## src/rtl/vga_pkg.sv

```systemverilog
// Shared types and constants for the VGA frame reader stream path.
//   FRAME_PIXELS : default pixels per frame (H_DISPLAY * V_DISPLAY)
//   state_e      : frame reader FSM states
//   tag_t        : per-read sideband carried alongside an outstanding memory read
`ifndef H_DISPLAY
`define H_DISPLAY 640
`endif
`ifndef V_DISPLAY
`define V_DISPLAY 480
`endif

package vga_pkg;

  localparam int FRAME_PIXELS = `H_DISPLAY * `V_DISPLAY;

  typedef enum logic [1:0] {
    IDLE  = 2'd0,
    READ  = 2'd1,
    DRAIN = 2'd2
  } state_e;

  typedef struct packed {
    logic vld;
    logic first;
    logic last;
  } tag_t;

endpackage

```

## src/rtl/vga_sync_fifo.sv

```systemverilog
// Single-clock show-ahead FIFO: rdata always presents the head entry.
// A pop on empty is ignored; a push on full is accepted only when a pop
// frees the slot in the same cycle.
// Ports:
//   sys_clk, sys_rst_n : clock, async active-low reset (pointers/count only)
//   push, wdata        : write side
//   pop, rdata         : read side (rdata = head entry)
//   empty, full, count : occupancy status
module vga_sync_fifo #(
  parameter int WIDTH = 8,
  parameter int DEPTH = 8
) (
  input  logic                     sys_clk,
  input  logic                     sys_rst_n,
  input  logic                     push,
  input  logic                     pop,
  input  logic [WIDTH-1:0]         wdata,
  output logic [WIDTH-1:0]         rdata,
  output logic                     empty,
  output logic                     full,
  output logic [$clog2(DEPTH):0]   count
);

  localparam int PW = $clog2(DEPTH);
  localparam logic [PW:0]   CNT_FULL = (PW+1)'(DEPTH);
  localparam logic [PW:0]   CNT_ONE  = (PW+1)'(1);
  localparam logic [PW-1:0] PTR_ONE  = PW'(1);

  logic [WIDTH-1:0] r_mem [DEPTH];
  logic [PW-1:0]    r_wr_ptr;
  logic [PW-1:0]    r_rd_ptr;
  logic [PW:0]      r_count;
  logic             w_do_push;
  logic             w_do_pop;

  assign empty     = (r_count == '0);
  assign full      = (r_count == CNT_FULL);
  assign w_do_pop  = pop & ~empty;
  assign w_do_push = push & (~full | w_do_pop);
  assign rdata     = r_mem[r_rd_ptr];
  assign count     = r_count;

  always_ff @(posedge sys_clk or negedge sys_rst_n) begin
    if (!sys_rst_n) begin
      r_wr_ptr <= '0;
      r_rd_ptr <= '0;
      r_count  <= '0;
    end else begin
      if (w_do_push) r_wr_ptr <= r_wr_ptr + PTR_ONE;
      if (w_do_pop)  r_rd_ptr <= r_rd_ptr + PTR_ONE;
      case ({w_do_push, w_do_pop})
        2'b10:   r_count <= r_count + CNT_ONE;
        2'b01:   r_count <= r_count - CNT_ONE;
        default: r_count <= r_count;
      endcase
    end
  end

  // Storage is not reset; only the pointers define what is valid.
  always_ff @(posedge sys_clk) begin
    if (w_do_push) r_mem[r_wr_ptr] <= wdata;
  end

endmodule

```

## src/rtl/vga_frame_reader.sv

```systemverilog
// Sweeps a frame buffer in system memory one pixel per read and streams
// {frame_start, rgb} words to the VGA line buffer.
// Ports:
//   sys_clk, sys_rst_n          : clock, async active-low reset
//   enable                      : stream continuously; dropping it ends after the current frame
//   base_addr                   : frame base, captured when pixel 0 is accepted
//   mem_rd, mem_addr, mem_rdy   : read request handshake
//   mem_rdata                   : read data, RD_LATENCY cycles after accept
//   line_buffer_data/vld/rdy    : output stream {frame_start, rgb}
//   busy                        : FSM not idle
//   frame_done                  : pulse when the last pixel of a frame leaves
//
// state | meaning
// IDLE  | no reads issued, waiting for enable
// READ  | issuing reads while credits remain
// DRAIN | frame fully requested, waiting for in-flight data and FIFO to empty
module vga_frame_reader
  import vga_pkg::*;
#(
  parameter int RGB_SIZE     = 12,
  parameter int AW           = 19,
  parameter int RD_LATENCY   = 2,
  parameter int FIFO_DEPTH   = 8,
  parameter int FRAME_PIXELS = vga_pkg::FRAME_PIXELS
) (
  input  logic                sys_clk,
  input  logic                sys_rst_n,
  input  logic                enable,
  input  logic [AW-1:0]       base_addr,
  output logic                mem_rd,
  output logic [AW-1:0]       mem_addr,
  input  logic                mem_rdy,
  input  logic [RGB_SIZE-1:0] mem_rdata,
  output logic [RGB_SIZE:0]   line_buffer_data,
  output logic                line_buffer_vld,
  input  logic                line_buffer_rdy,
  output logic                busy,
  output logic                frame_done
);

  localparam int PCW = (FRAME_PIXELS > 1) ? $clog2(FRAME_PIXELS) : 1;
  localparam int CW  = $clog2(FIFO_DEPTH) + 1;
  localparam logic [PCW-1:0] LAST_PIX = PCW'(FRAME_PIXELS - 1);
  localparam logic [PCW-1:0] PIX_ONE  = PCW'(1);
  localparam logic [CW-1:0]  CNT_ONE  = CW'(1);
  localparam logic [CW-1:0]  CNT_FULL = CW'(FIFO_DEPTH);

  state_e                r_state;
  state_e                w_state_nxt;
  logic [PCW-1:0]        r_pix_cnt;
  logic [AW-1:0]         r_base_lat;
  logic [AW-1:0]         w_addr;
  tag_t                  r_tag [RD_LATENCY];
  tag_t                  w_tag_in;
  tag_t                  w_tail;
  logic [CW-1:0]         r_inflight;
  logic [CW-1:0]         w_fifo_count;
  logic [CW-1:0]         w_credits;
  logic                  w_accept;
  logic                  w_first;
  logic                  w_last;
  logic                  w_pop;
  logic                  w_empty;
  logic                  w_full;
  logic [RGB_SIZE+1:0]   w_fifo_wdata;
  logic [RGB_SIZE+1:0]   w_fifo_rdata;

  assign w_first  = (r_pix_cnt == '0);
  assign w_last   = (r_pix_cnt == LAST_PIX);
  assign w_accept = mem_rd & mem_rdy;
  // Pixel 0 must use the live base so a new frame picks up base_addr without a bubble.
  assign w_addr   = w_first ? base_addr : (r_base_lat + AW'(r_pix_cnt));

  // Every accepted read owns a FIFO slot until it is popped, so the FIFO cannot overflow.
  assign w_credits = CNT_FULL - w_fifo_count - r_inflight;

  // ---------------- FSM ----------------
  always_ff @(posedge sys_clk or negedge sys_rst_n) begin
    if (!sys_rst_n) r_state <= IDLE;
    else            r_state <= w_state_nxt;
  end

  always_comb begin
    w_state_nxt = r_state;
    case (r_state)
      IDLE:    if (enable) w_state_nxt = READ;
      READ:    if (w_accept && w_last && !enable) w_state_nxt = DRAIN;
      DRAIN:   if (r_inflight == '0 && w_empty) w_state_nxt = IDLE;
      default: w_state_nxt = IDLE;
    endcase
  end

  always_comb begin
    mem_rd   = 1'b0;
    mem_addr = '0;
    busy     = (r_state != IDLE);
    // !w_full is implied by credits > 0; kept as a cheap safety net.
    if (r_state == READ && w_credits != '0 && !w_full) begin
      mem_rd   = 1'b1;
      mem_addr = w_addr;
    end
  end

  // ---------------- pixel counter / base latch / in-flight tracking ----------------
  assign w_tag_in = '{vld: w_accept, first: w_first, last: w_last};
  assign w_tail   = r_tag[RD_LATENCY-1];

  always_ff @(posedge sys_clk or negedge sys_rst_n) begin
    if (!sys_rst_n) begin
      r_pix_cnt  <= '0;
      r_base_lat <= '0;
      r_inflight <= '0;
      for (int i = 0; i < RD_LATENCY; i++) r_tag[i] <= '0;
    end else begin
      if (w_accept) begin
        r_pix_cnt <= w_last ? '0 : (r_pix_cnt + PIX_ONE);
        if (w_first) r_base_lat <= base_addr;
      end
      case ({w_accept, w_tail.vld})
        2'b10:   r_inflight <= r_inflight + CNT_ONE;
        2'b01:   r_inflight <= r_inflight - CNT_ONE;
        default: r_inflight <= r_inflight;
      endcase
      r_tag[0] <= w_tag_in;
      for (int i = 1; i < RD_LATENCY; i++) r_tag[i] <= r_tag[i-1];
    end
  end

  // ---------------- output FIFO ----------------
  assign w_fifo_wdata = {w_tail.last, w_tail.first, mem_rdata};

  vga_sync_fifo #(
    .WIDTH (RGB_SIZE + 2),
    .DEPTH (FIFO_DEPTH)
  ) u_fifo (
    .sys_clk   (sys_clk),
    .sys_rst_n (sys_rst_n),
    .push      (w_tail.vld),
    .pop       (w_pop),
    .wdata     (w_fifo_wdata),
    .rdata     (w_fifo_rdata),
    .empty     (w_empty),
    .full      (w_full),
    .count     (w_fifo_count)
  );

  assign line_buffer_vld  = ~w_empty;
  assign w_pop            = line_buffer_vld & line_buffer_rdy;
  // Masked so stale FIFO storage never shows on the bus while empty.
  assign line_buffer_data = line_buffer_vld ? w_fifo_rdata[RGB_SIZE:0] : '0;
  assign frame_done       = w_pop & w_fifo_rdata[RGB_SIZE+1];

endmodule
```

## config.mk

```make
export PLATFORM = ihp-sg13g2
export DESIGN_NAME = vga_frame_reader
export DESIGN_NICKNAME = d
export VERILOG_FILES = /design/src/rtl/vga_pkg.sv /design/src/rtl/vga_sync_fifo.sv /design/src/rtl/vga_frame_reader.sv
export SDC_FILE = /design/constraint.sdc
export NUM_CORES = 1
export LEC_CHECK = 0
export BUFFER_PORTS_ARGS = -buffer_cell sg13g2_buf_4
export CAP_MARGIN = 15
export CORE_MARGIN = 25
export CORE_UTILIZATION = 46
export DETAILED_ROUTE_END_ITERATION = 10
export PLACE_DENSITY = 0.65
export SETUP_SLACK_MARGIN = 0.05
export SLEW_MARGIN = 20
export SYNTH_ARGS = -nofsm -noshare
export SYNTH_HDL_FRONTEND = slang
export SYNTH_SLANG_ARGS = --single-unit
```

## constraint.sdc

```tcl
create_clock -name sys_clk -period 2.55 [get_ports sys_clk]
set_input_delay 0.51 -clock sys_clk [delete_from_list [all_inputs] [get_ports sys_clk]]
set_output_delay 0.51 -clock sys_clk [all_outputs]
set_load 0.01 [all_outputs]
```

## After elaboration in Yosys (flattened, before gate mapping)

Memory sizes are Yosys's and may differ from the RTL's.
Cells that the tools add are included.

- Memories kept: 1
- Bits in writable memories: 112
- Register bits after elaboration: 60
- Latch bits: 0
- Memory bits (read-only): 0
- Output and inout bits: 36
- Word-level logic and storage cells: 73
- Input port bits: 36

Memory list:

| memory | depth | bits a word | rd ports | clocked after Yosys merged registers in | wr ports | RTL line | RTL |
|---|---|---|---|---|---|---|---|
| u_fifo.r_mem | 8 | 14 | 1 | 0 | 1 | vga_sync_fifo.sv:29 | `logic [WIDTH-1:0] r_mem [DEPTH];` |

- Magnitude comparators: 0
- Bitwise operators: 8
- $add $sub $neg: 10
- Equality and inequality tests: 11
- Shifts and indexed selects: 0
- Multiply operators: 0
- Muxes and demuxes: 13
- Reduce and logical (&&, ||, !) cells: 17
- Divide/modulo/power cells: 0

Operators by type and width:

| kind | count |
|---|---|
| 2-to-1 mux 19 bit | 3 |
| adder 19 x 1 -> 19 bit, second input constant | 1 |
| adder 19 bit | 1 |
| == test 19 bit, second input constant | 1 |
| zero test 19 bit | 1 |
| case mux 4 bit (2 select lines) | 2 |
| 2-to-1 mux 13 bit | 1 |
| adder 4 x 1 -> 4 bit, second input constant | 2 |
| zero test 4 bit | 2 |
| subtractor 4 x 1 -> 4 bit, second input constant | 2 |
| adder 3 x 1 -> 3 bit, second input constant | 2 |
| == test 2 x 1 -> 1 bit, second input constant | 3 |
| == test 2 bit, second input constant | 3 |
| 2-to-1 mux 2 bit | 3 |
| != test 2 bit, second input constant | 3 |
| case mux 2 bit (3 select lines) | 1 |
| nonzero test 2 bit | 3 |
| bitwise AND 1 bit | 5 |
| logical AND 1 bit | 5 |
| == test 4 bit, second input constant | 1 |
| nonzero test 4 bit | 1 |
| subtractor 4 bit | 1 |
| subtractor 4 bit, first input constant | 1 |
| 2-to-1 mux 1 bit | 3 |
| other kinds (6) | 8 |

## Longest topological paths before layout

Gate-level depths: netlist of run 1.

- Depth after elaboration: 11
- Gate-level depth with buffers: 15
- Mapped depth without buffers: 12

## Hierarchy

From an unflattened synthesis of run 1, not the netlist that was laid out.

- Cell total of the unflattened synthesis: 824
- Area, all modules: 17294.6 µm²

By module, submodules not included:

| module | instances | area an instance (µm²) | cells an instance |
|---|---|---|---|
| vga_sync_fifo | 1 | 10708.5 | 386 |
| vga_frame_reader | 1 | 6586.1 | 438 |

## Worst setup path before layout of run 1

OpenSTA, ideal clock, no wires.

- Kind: register to output
- Start: register r_pix_cnt[9]
- End: output mem_addr[18]
- Path slack: 0.440 ns
- Data required time: 2.040 ns
- Data arrival time: 1.600 ns
- Cell stages (with the launch flop): 12
- Path through: dfrbpq_1 > buf_16 > xor2_1 > nand4_1 > a221oi_1 > a221oi_1 > nor4_1 > nor3_2 > nor2_2 > o21ai_1 > xnor2_1 > o21ai_1

- Longest elaborated chain between the ends: 3

RTL lines:

| what | RTL line | RTL |
|---|---|---|
| from (decl) | vga_frame_reader.sv:50 | `logic [PCW-1:0] r_pix_cnt;` |
| from (signal assigned) | vga_frame_reader.sv:116 | `r_pix_cnt <= w_last ? '0 : (r_pix_cnt + PIX_ONE);` |
| adder 19 bit / zero test 19 bit (equally long branches) | vga_frame_reader.sv:72, vga_frame_reader.sv:68 |  |
| 2-to-1 mux 19 bit * | vga_frame_reader.sv:72 | `assign w_addr = w_first ? base_addr : (r_base_lat + AW'(r_pix_cnt));` |
| 2-to-1 mux 19 bit * | vga_frame_reader.sv:98 | `if (r_state == READ && w_credits != '0 && !w_full) begin` |
| to (decl) | vga_frame_reader.sv:31 | `output logic [AW-1:0] mem_addr,` |

Every way passes the cells marked *; elsewhere a longest branch is shown, timed or not.

## Final worst setup path of run 1

- Start: register r_pix_cnt[3]
- End: output mem_addr[18]

The elaborated chain is that of the path after synthesis.

==> metrics.yaml, run 1 <==
critPathCapture: "mem_addr[18]"
syn2layout_area_growth_pct: 21.7
cp_top_family: "simple AND/OR/NAND/NOR gates"
port_buffers: 71
vias_per_cell: 5.86
placed_cell_area_um2: 18200
maxCapViolCount: 0
ys_seq_area_frac: 0.508
instances_no_fill: 1084
metal2_length_um: 15500
rsz0062_at_grt: "true"
initial_core_util: 0.473
endpoint_kind: "primary output"
cp.arrival_ps: 2100
whs_ps: 194
synth_cell_type_count: 37
grt_start_max_net_pins: 17
drc_errors: 0
cp-startpoint: "r_pix_cnt[3]"
worstReg2RegEnd: "r_pix_cnt[18]"
metal3_length_um: 12800
outcome: "complete, but fails checks"
slew_headroom: 0.859
post-dp-hpwl_um: 21200
reg2reg_from: "u_fifo.count[3]"
p_leak_nw: 1070
clk_latency_ps: 380
clk_pin_slew_ps: 30
gr-usage-all-layers: 0.0663
setup-violations-final: 4
postRouteWirelength_um: 28700
power_density_nw_per_um2: 591
antenna_left: 0
cts_buffer_depth: 3
worstMarginPinSlew_ps: 353
crit_path_top_delay_cell: "a221oi_1"
cts_sinks: 172
fp.dieW_um: 240
grt_pass1_wl_um: 45100
row_count: 49
total_power_mw: 11.9
slew_violations: 0
drt_iter0_drc: 303
tns_ps: -141
first_pass_iters: 4
gp_congestion: 0.508
hold_viol_final: 0
cts_tree: "built"
fin_nets: 1110
min_period_ps: 2610
crit_type: "register to primary output"
final_area_um2: 20200
fmax_mhz: 384
reg2reg_slack_ps: 580
dp.cells: 989
hold_buffers: 0
wl_per_cell_um: 26.5
synthCells: 817
core_area_um2: 35000
path_max_fanout: 6
worst-path-buf-inv: 2
final_util: 0.576
period_share: 1.02
cts_buffers: 49
syn_area_um2: 16600
violations: "fanout limit, setup timing"
peakVddDrop_v: 0.00742
yosys_warnings: 1
syn_avg_cell_area_um2: 20.3
grt_pass1_vias: 6789
cts-root-buf: "buf_8"
ff2ff_path_depth: 12
wl_metal4_um: 326
fin_ws_ps: -57.5
gr-total-overflow: 0
vias: 6349
top_layer_used: "Metal5"
finalClockSkew_ps: 17.5
dp_slack_ps: 118
die_h_um: 240
drive_gt1_frac: 0.153
hp-class: "register to register"
htreeDepth: 5
required_ps: 2040
critPathLaunchType: "register"
synth_seq_cells: 172
tap_cells: 0
max_stage_delay_ps: 310
fanout_violations: 1
io_pins: 72
dieArea_um2: 57500
cp.depth: 13
path_cells: "or2_1, nand3b_1, nand4_1, a221oi_1, buf_2, a221oi_1, nor4_2, nor3_2, nor2_2, o21ai_1, xnor2_1, o21ai_1, buf_4"
antenna_found_initial: 0
diodes: 0
==> registers in the layout, indices dropped and copies added, names as in the netlist <==
| signal | count |
|---|---|
| r_base_lat | 19 |
| r_inflight | 4 |
| r_pix_cnt | 19 |
| r_state | 2 |
| r_tag | 6 |
| u_fifo.count | 4 |
| u_fifo.r_mem | 112 |
| u_fifo.r_rd_ptr | 3 |
| u_fifo.r_wr_ptr | 3 |
==> cell type report <==
cell class | count | area (um^2)
clock inverters | 12 | 65.3
flip-flops and latches | 172 | 8450
tie cells | 112 | 813
multi-input cells | 545 | 7390
fillers | 1802 | 14900
clock buffers | 49 | 1500
repair buffers | 181 | 1870
inverters | 13 | 83.5
==> cell usage in the layout (no fill, tap or decap), types with 28 or more instances in the layout <==
cell,netlist,final
nand2_1,57,56
a21oi_1,42,37
tiehi,1,112
buf_4,3,70
o21ai_1,31,31
xnor2_1,52,52
buf_1,68,98
mux2_1,131,131
dfrbpq_1,172,159
nor2_1,45,41
mux4_1,28,28
buf_8,4,35
==> layer usage <==
metal | up-vias | track usage
Metal1 | 3399 | -
Metal2 | 2888 | 0.162
Metal3 | 60 | 0.108
Metal4 | 2 | 0.000675
Metal5 | - | 0
==> Yosys cell counts <==
cell	number	area [um^2]
buf_2	10	90.7
nor2_1	45	327
nor4_2	1	21.8
inv_8	1	18.1
or4_1	1	14.5
dfrbpq_1	172	8430
nand3_1	24	218
a22oi_1	4	43.4
tiehi	1	7.26
a21oi_1	42	381
nand4_1	10	109
a21oi_2	1	14.5
inv_1	12	65.3
buf_8	4	94.3
mux2_1	131	2380
nor4_1	11	120
nor3_1	5	45.4
nor2_2	2	21.8
mux4_1	28	1070
o21ai_1	31	281
nand3b_1	4	50.8
nand2b_1	20	181
and4_1	1	14.5
xor2_1	13	189
nor3_2	1	16.3
or3_1	5	63.5
xnor2_1	52	755
a221oi_1	6	87.1
or2_1	8	72.6
nand2_1	57	414
buf_1	68	494
and2_1	10	90.7
buf_16	1	45.4
and3_1	4	50.8
a21o_1	6	76.2
nor2b_1	22	200
buf_4	3	43.5
==> report_power, final <==
part / switching [mW] / total [mW] / internal (mW)
registers: 0.460 / 5.55 / 5.09
clock network: 0.875 / 2.75 / 1.87
logic: 1.47 / 3.62 / 2.14
total: 2.81 / 11.9 / 9.11
==> cells by family (layout without fill, tap and decap cells) <==
| family | Yosys count | count (layout) | synth area share |
|---|---|---|---|
| XOR/XNOR | 65 | 65 | 0.0569 |
| flip-flops | 172 | 172 | 0.508 |
| other | 1 | 112 | 0.000438 |
| AND/OR/NAND/NOR | 231 | 231 | 0.122 |
| multiplexers | 159 | 159 | 0.208 |
| buffers and inverters | 99 | 255 | 0.0513 |
| AO/OA/AOI/OAI | 90 | 90 | 0.0533 |
==> worst min-delay path by stage <==
stage / startpoint / endpoint / slack [ps] / depth (start not counted)
CTS: r_tag[5] / r_tag[2] / 190 / 0
finish: r_tag[4] / r_tag[1] / 190 / 0
floorplan: r_tag[3] / r_tag[0] / 180 / 0
detailed placement: r_tag[3] / r_tag[0] / 190 / 0
global route: r_tag[5] / r_tag[2] / 190 / 0
global placement: r_tag[4] / r_tag[1] / 180 / 0
==> repair_timing <==
item,CTS,global route
setup buffers,14,23
setup endpoints to repair,10,19
pin swaps,17,24
gates resized for setup,16,20
Note: power is estimated with default switching activity, not from simulation.
==> inputs of run 2 (changes only) <==
==> constraint.sdc (replaced) <==
create_clock -name sys_clk -period 2.55 [get_ports sys_clk]
set_input_delay 0.3825 -clock sys_clk [delete_from_list [all_inputs] [get_ports sys_clk]]
set_output_delay 0.3825 -clock sys_clk [all_outputs]
set_load 0.01 [all_outputs]
==> metrics.yaml, run 2 (same netlist as run 1, synthesis figures left out) <==
diodes: 0
fillCellCount: 1790
instances_no_fill: 1068
top_register: "u_fifo.r_mem"
required_ps: 2170
clk_latency_ps: 380
htreeDepth: 5
antenna_left: 0
cp_top_family: "compound AO/OA/AOI/OAI gates"
grt_start_max_net_pins: 17
first_pass_iters: 4
port_buffers: 71
grt_pass1_vias: 6662
endpoint_kind: "primary output"
p_leak_nw: 1080
critPathLaunchType: "register"
dp.cells: 982
gr-usage-all-layers: 0.0657
hold_viol_final: 0
cts_sinks: 172
maxCapViolCount: 0
fmax_mhz: 391
cts-root-buf: "buf_8"
hp-class: "primary input to register"
drt_iter0_drc: 315
violations: "fanout limit, setup timing"
total_power_mw: 11.9
rsz0062_at_grt: "true"
tap_cells: 0
fin_ws_ps: -7.06
initial_core_util: 0.473
final_util: 0.572
gr-total-overflow: 0
cts_buffer_depth: 3
largest_reg_flops: 112
reg.largest.list: "u_fifo.r_mem: 112 flops, r_base_lat: 19 flops, r_pix_cnt: 19 flops"
core_area_um2: 35000
outcome: "complete, but fails checks"
tns_ps: -7.06
fin_nets: 1094
crit_path_top_delay_cell: "a221oi_1"
clk_pin_slew_ps: 30
path_cells: "a21o_1, nand3_1, and3_1, a221oi_1, buf_2, a221oi_1, nor4_2, nor3_2, nor2_2, o21ai_1, xnor2_1, o21ai_1, buf_4"
finalClockSkew_ps: 27.5
slew_violations: 0
max_stage_delay_ps: 300
period_share: 1.00
drive_gt1_frac: 0.146
row_count: 49
cts_tree: "built"
io_pins: 72
power_density_nw_per_um2: 594
vias_per_cell: 5.78
gp_congestion: 0.511
fanout_violations: 1
peakVddDrop_v: 0.0105
hold_buffers: 0
grt_pass1_wl_um: 44500
min_period_ps: 2560
fp.dieW_um: 240
path_max_fanout: 3
worstMarginPinSlew_ps: 1100
vias: 6177
worst-path-buf-inv: 2
cp.arrival_ps: 2170
postRouteWirelength_um: 28400
slew_headroom: 0.559
mostFrequentLayoutCells: "dfrbpq_1, mux2_1, tiehi"
whs_ps: 177
dieArea_um2: 57500
layout_commonest_cell: "dfrbpq_1"
wl_per_cell_um: 26.5
die_h_um: 240
syn2layout_area_growth_pct: 20.8
cts_buffers: 49
crit_type: "register to primary output"
post-dp-hpwl_um: 20800
drc_errors: 0
antenna_found_initial: 0
setup-violations-final: 1
[run 2: changes by cell type in the layout (fill, tap and decap cells not counted), moves of 3 or more]
cell / change
buf_1: -15
nor2_1: +3
a21oi_2: -3
a21oi_1: +3
buf_4: +3
buf_2: -4
nor2_2: -3
[run 2: what timing repair did]
| item | CTS | global route |
|---|---|---|
| endpoints found under the setup margin | 6 | 16 |
| pin swaps | 9 | 28 |
| setup buffers | 7 | 18 |
| gates resized for setup | 4 | 19 |
[run 2: metrics by stage]
step	setup WS [ps]	instance area, um^2
floorplan	567	17400
global route	-125	20000
CTS	49.7	19800
global placement	276	18200
finish	-7.06	20000
detailed placement	228	18200
[run 2: where the power goes]
group	switching, mW	internal, mW
combinational	1.47	2.13
sequential	0.454	5.09
clock	0.877	1.87
total	2.80	9.10
[run 2: final cells by class]
type	count	area, um^2	share of cell area
tie cells	112	813	0.0406
flip-flops and latches	172	8450	0.422
multi-input cells	545	7350	0.367
clock inverters	12	65.3	0.00326
repair buffers	165	1770	0.0885
clock buffers	49	1500	0.0751
inverters	13	83.5	0.00416
[run 2: worst paths after layout]
path | start | to | slack, ps | depth (start not counted)
min | base_addr[17] | r_base_lat[17] | 180 | 3
max reg2reg | u_fifo.count[3] | u_fifo.r_mem[2][1] | 470 | 6
min reg2reg | r_tag[3] | r_tag[0] | 190 | 0
min in group asynchronous | sys_rst_n | r_pix_cnt[6] | 230 | 1
max | r_pix_cnt[0] | mem_addr[18] | -7 | 13
max in group asynchronous | sys_rst_n | r_pix_cnt[18] | 1800 | 3
[run 2: worst register-to-register path, stage delays in order, from the launching register on]
cell and delay [ps]:
dfrbpq_1 250, nor2b_1 120, nand2_1 70, o21ai_1 100
nor4_1 850, buf_2 380, mux2_1 200
[run 2: routing by layer]
| layer | global-route usage | wire length, um | vias up |
|---|---|---|---|
| Metal5 | 0 | 0 | - |
| Metal4 | 0 | 315 | 0 |
| Metal3 | 0.108 | 12500 | 64 |
| Metal2 | 0.160 | 15500 | 2733 |
| Metal1 | - | - | 3380 |
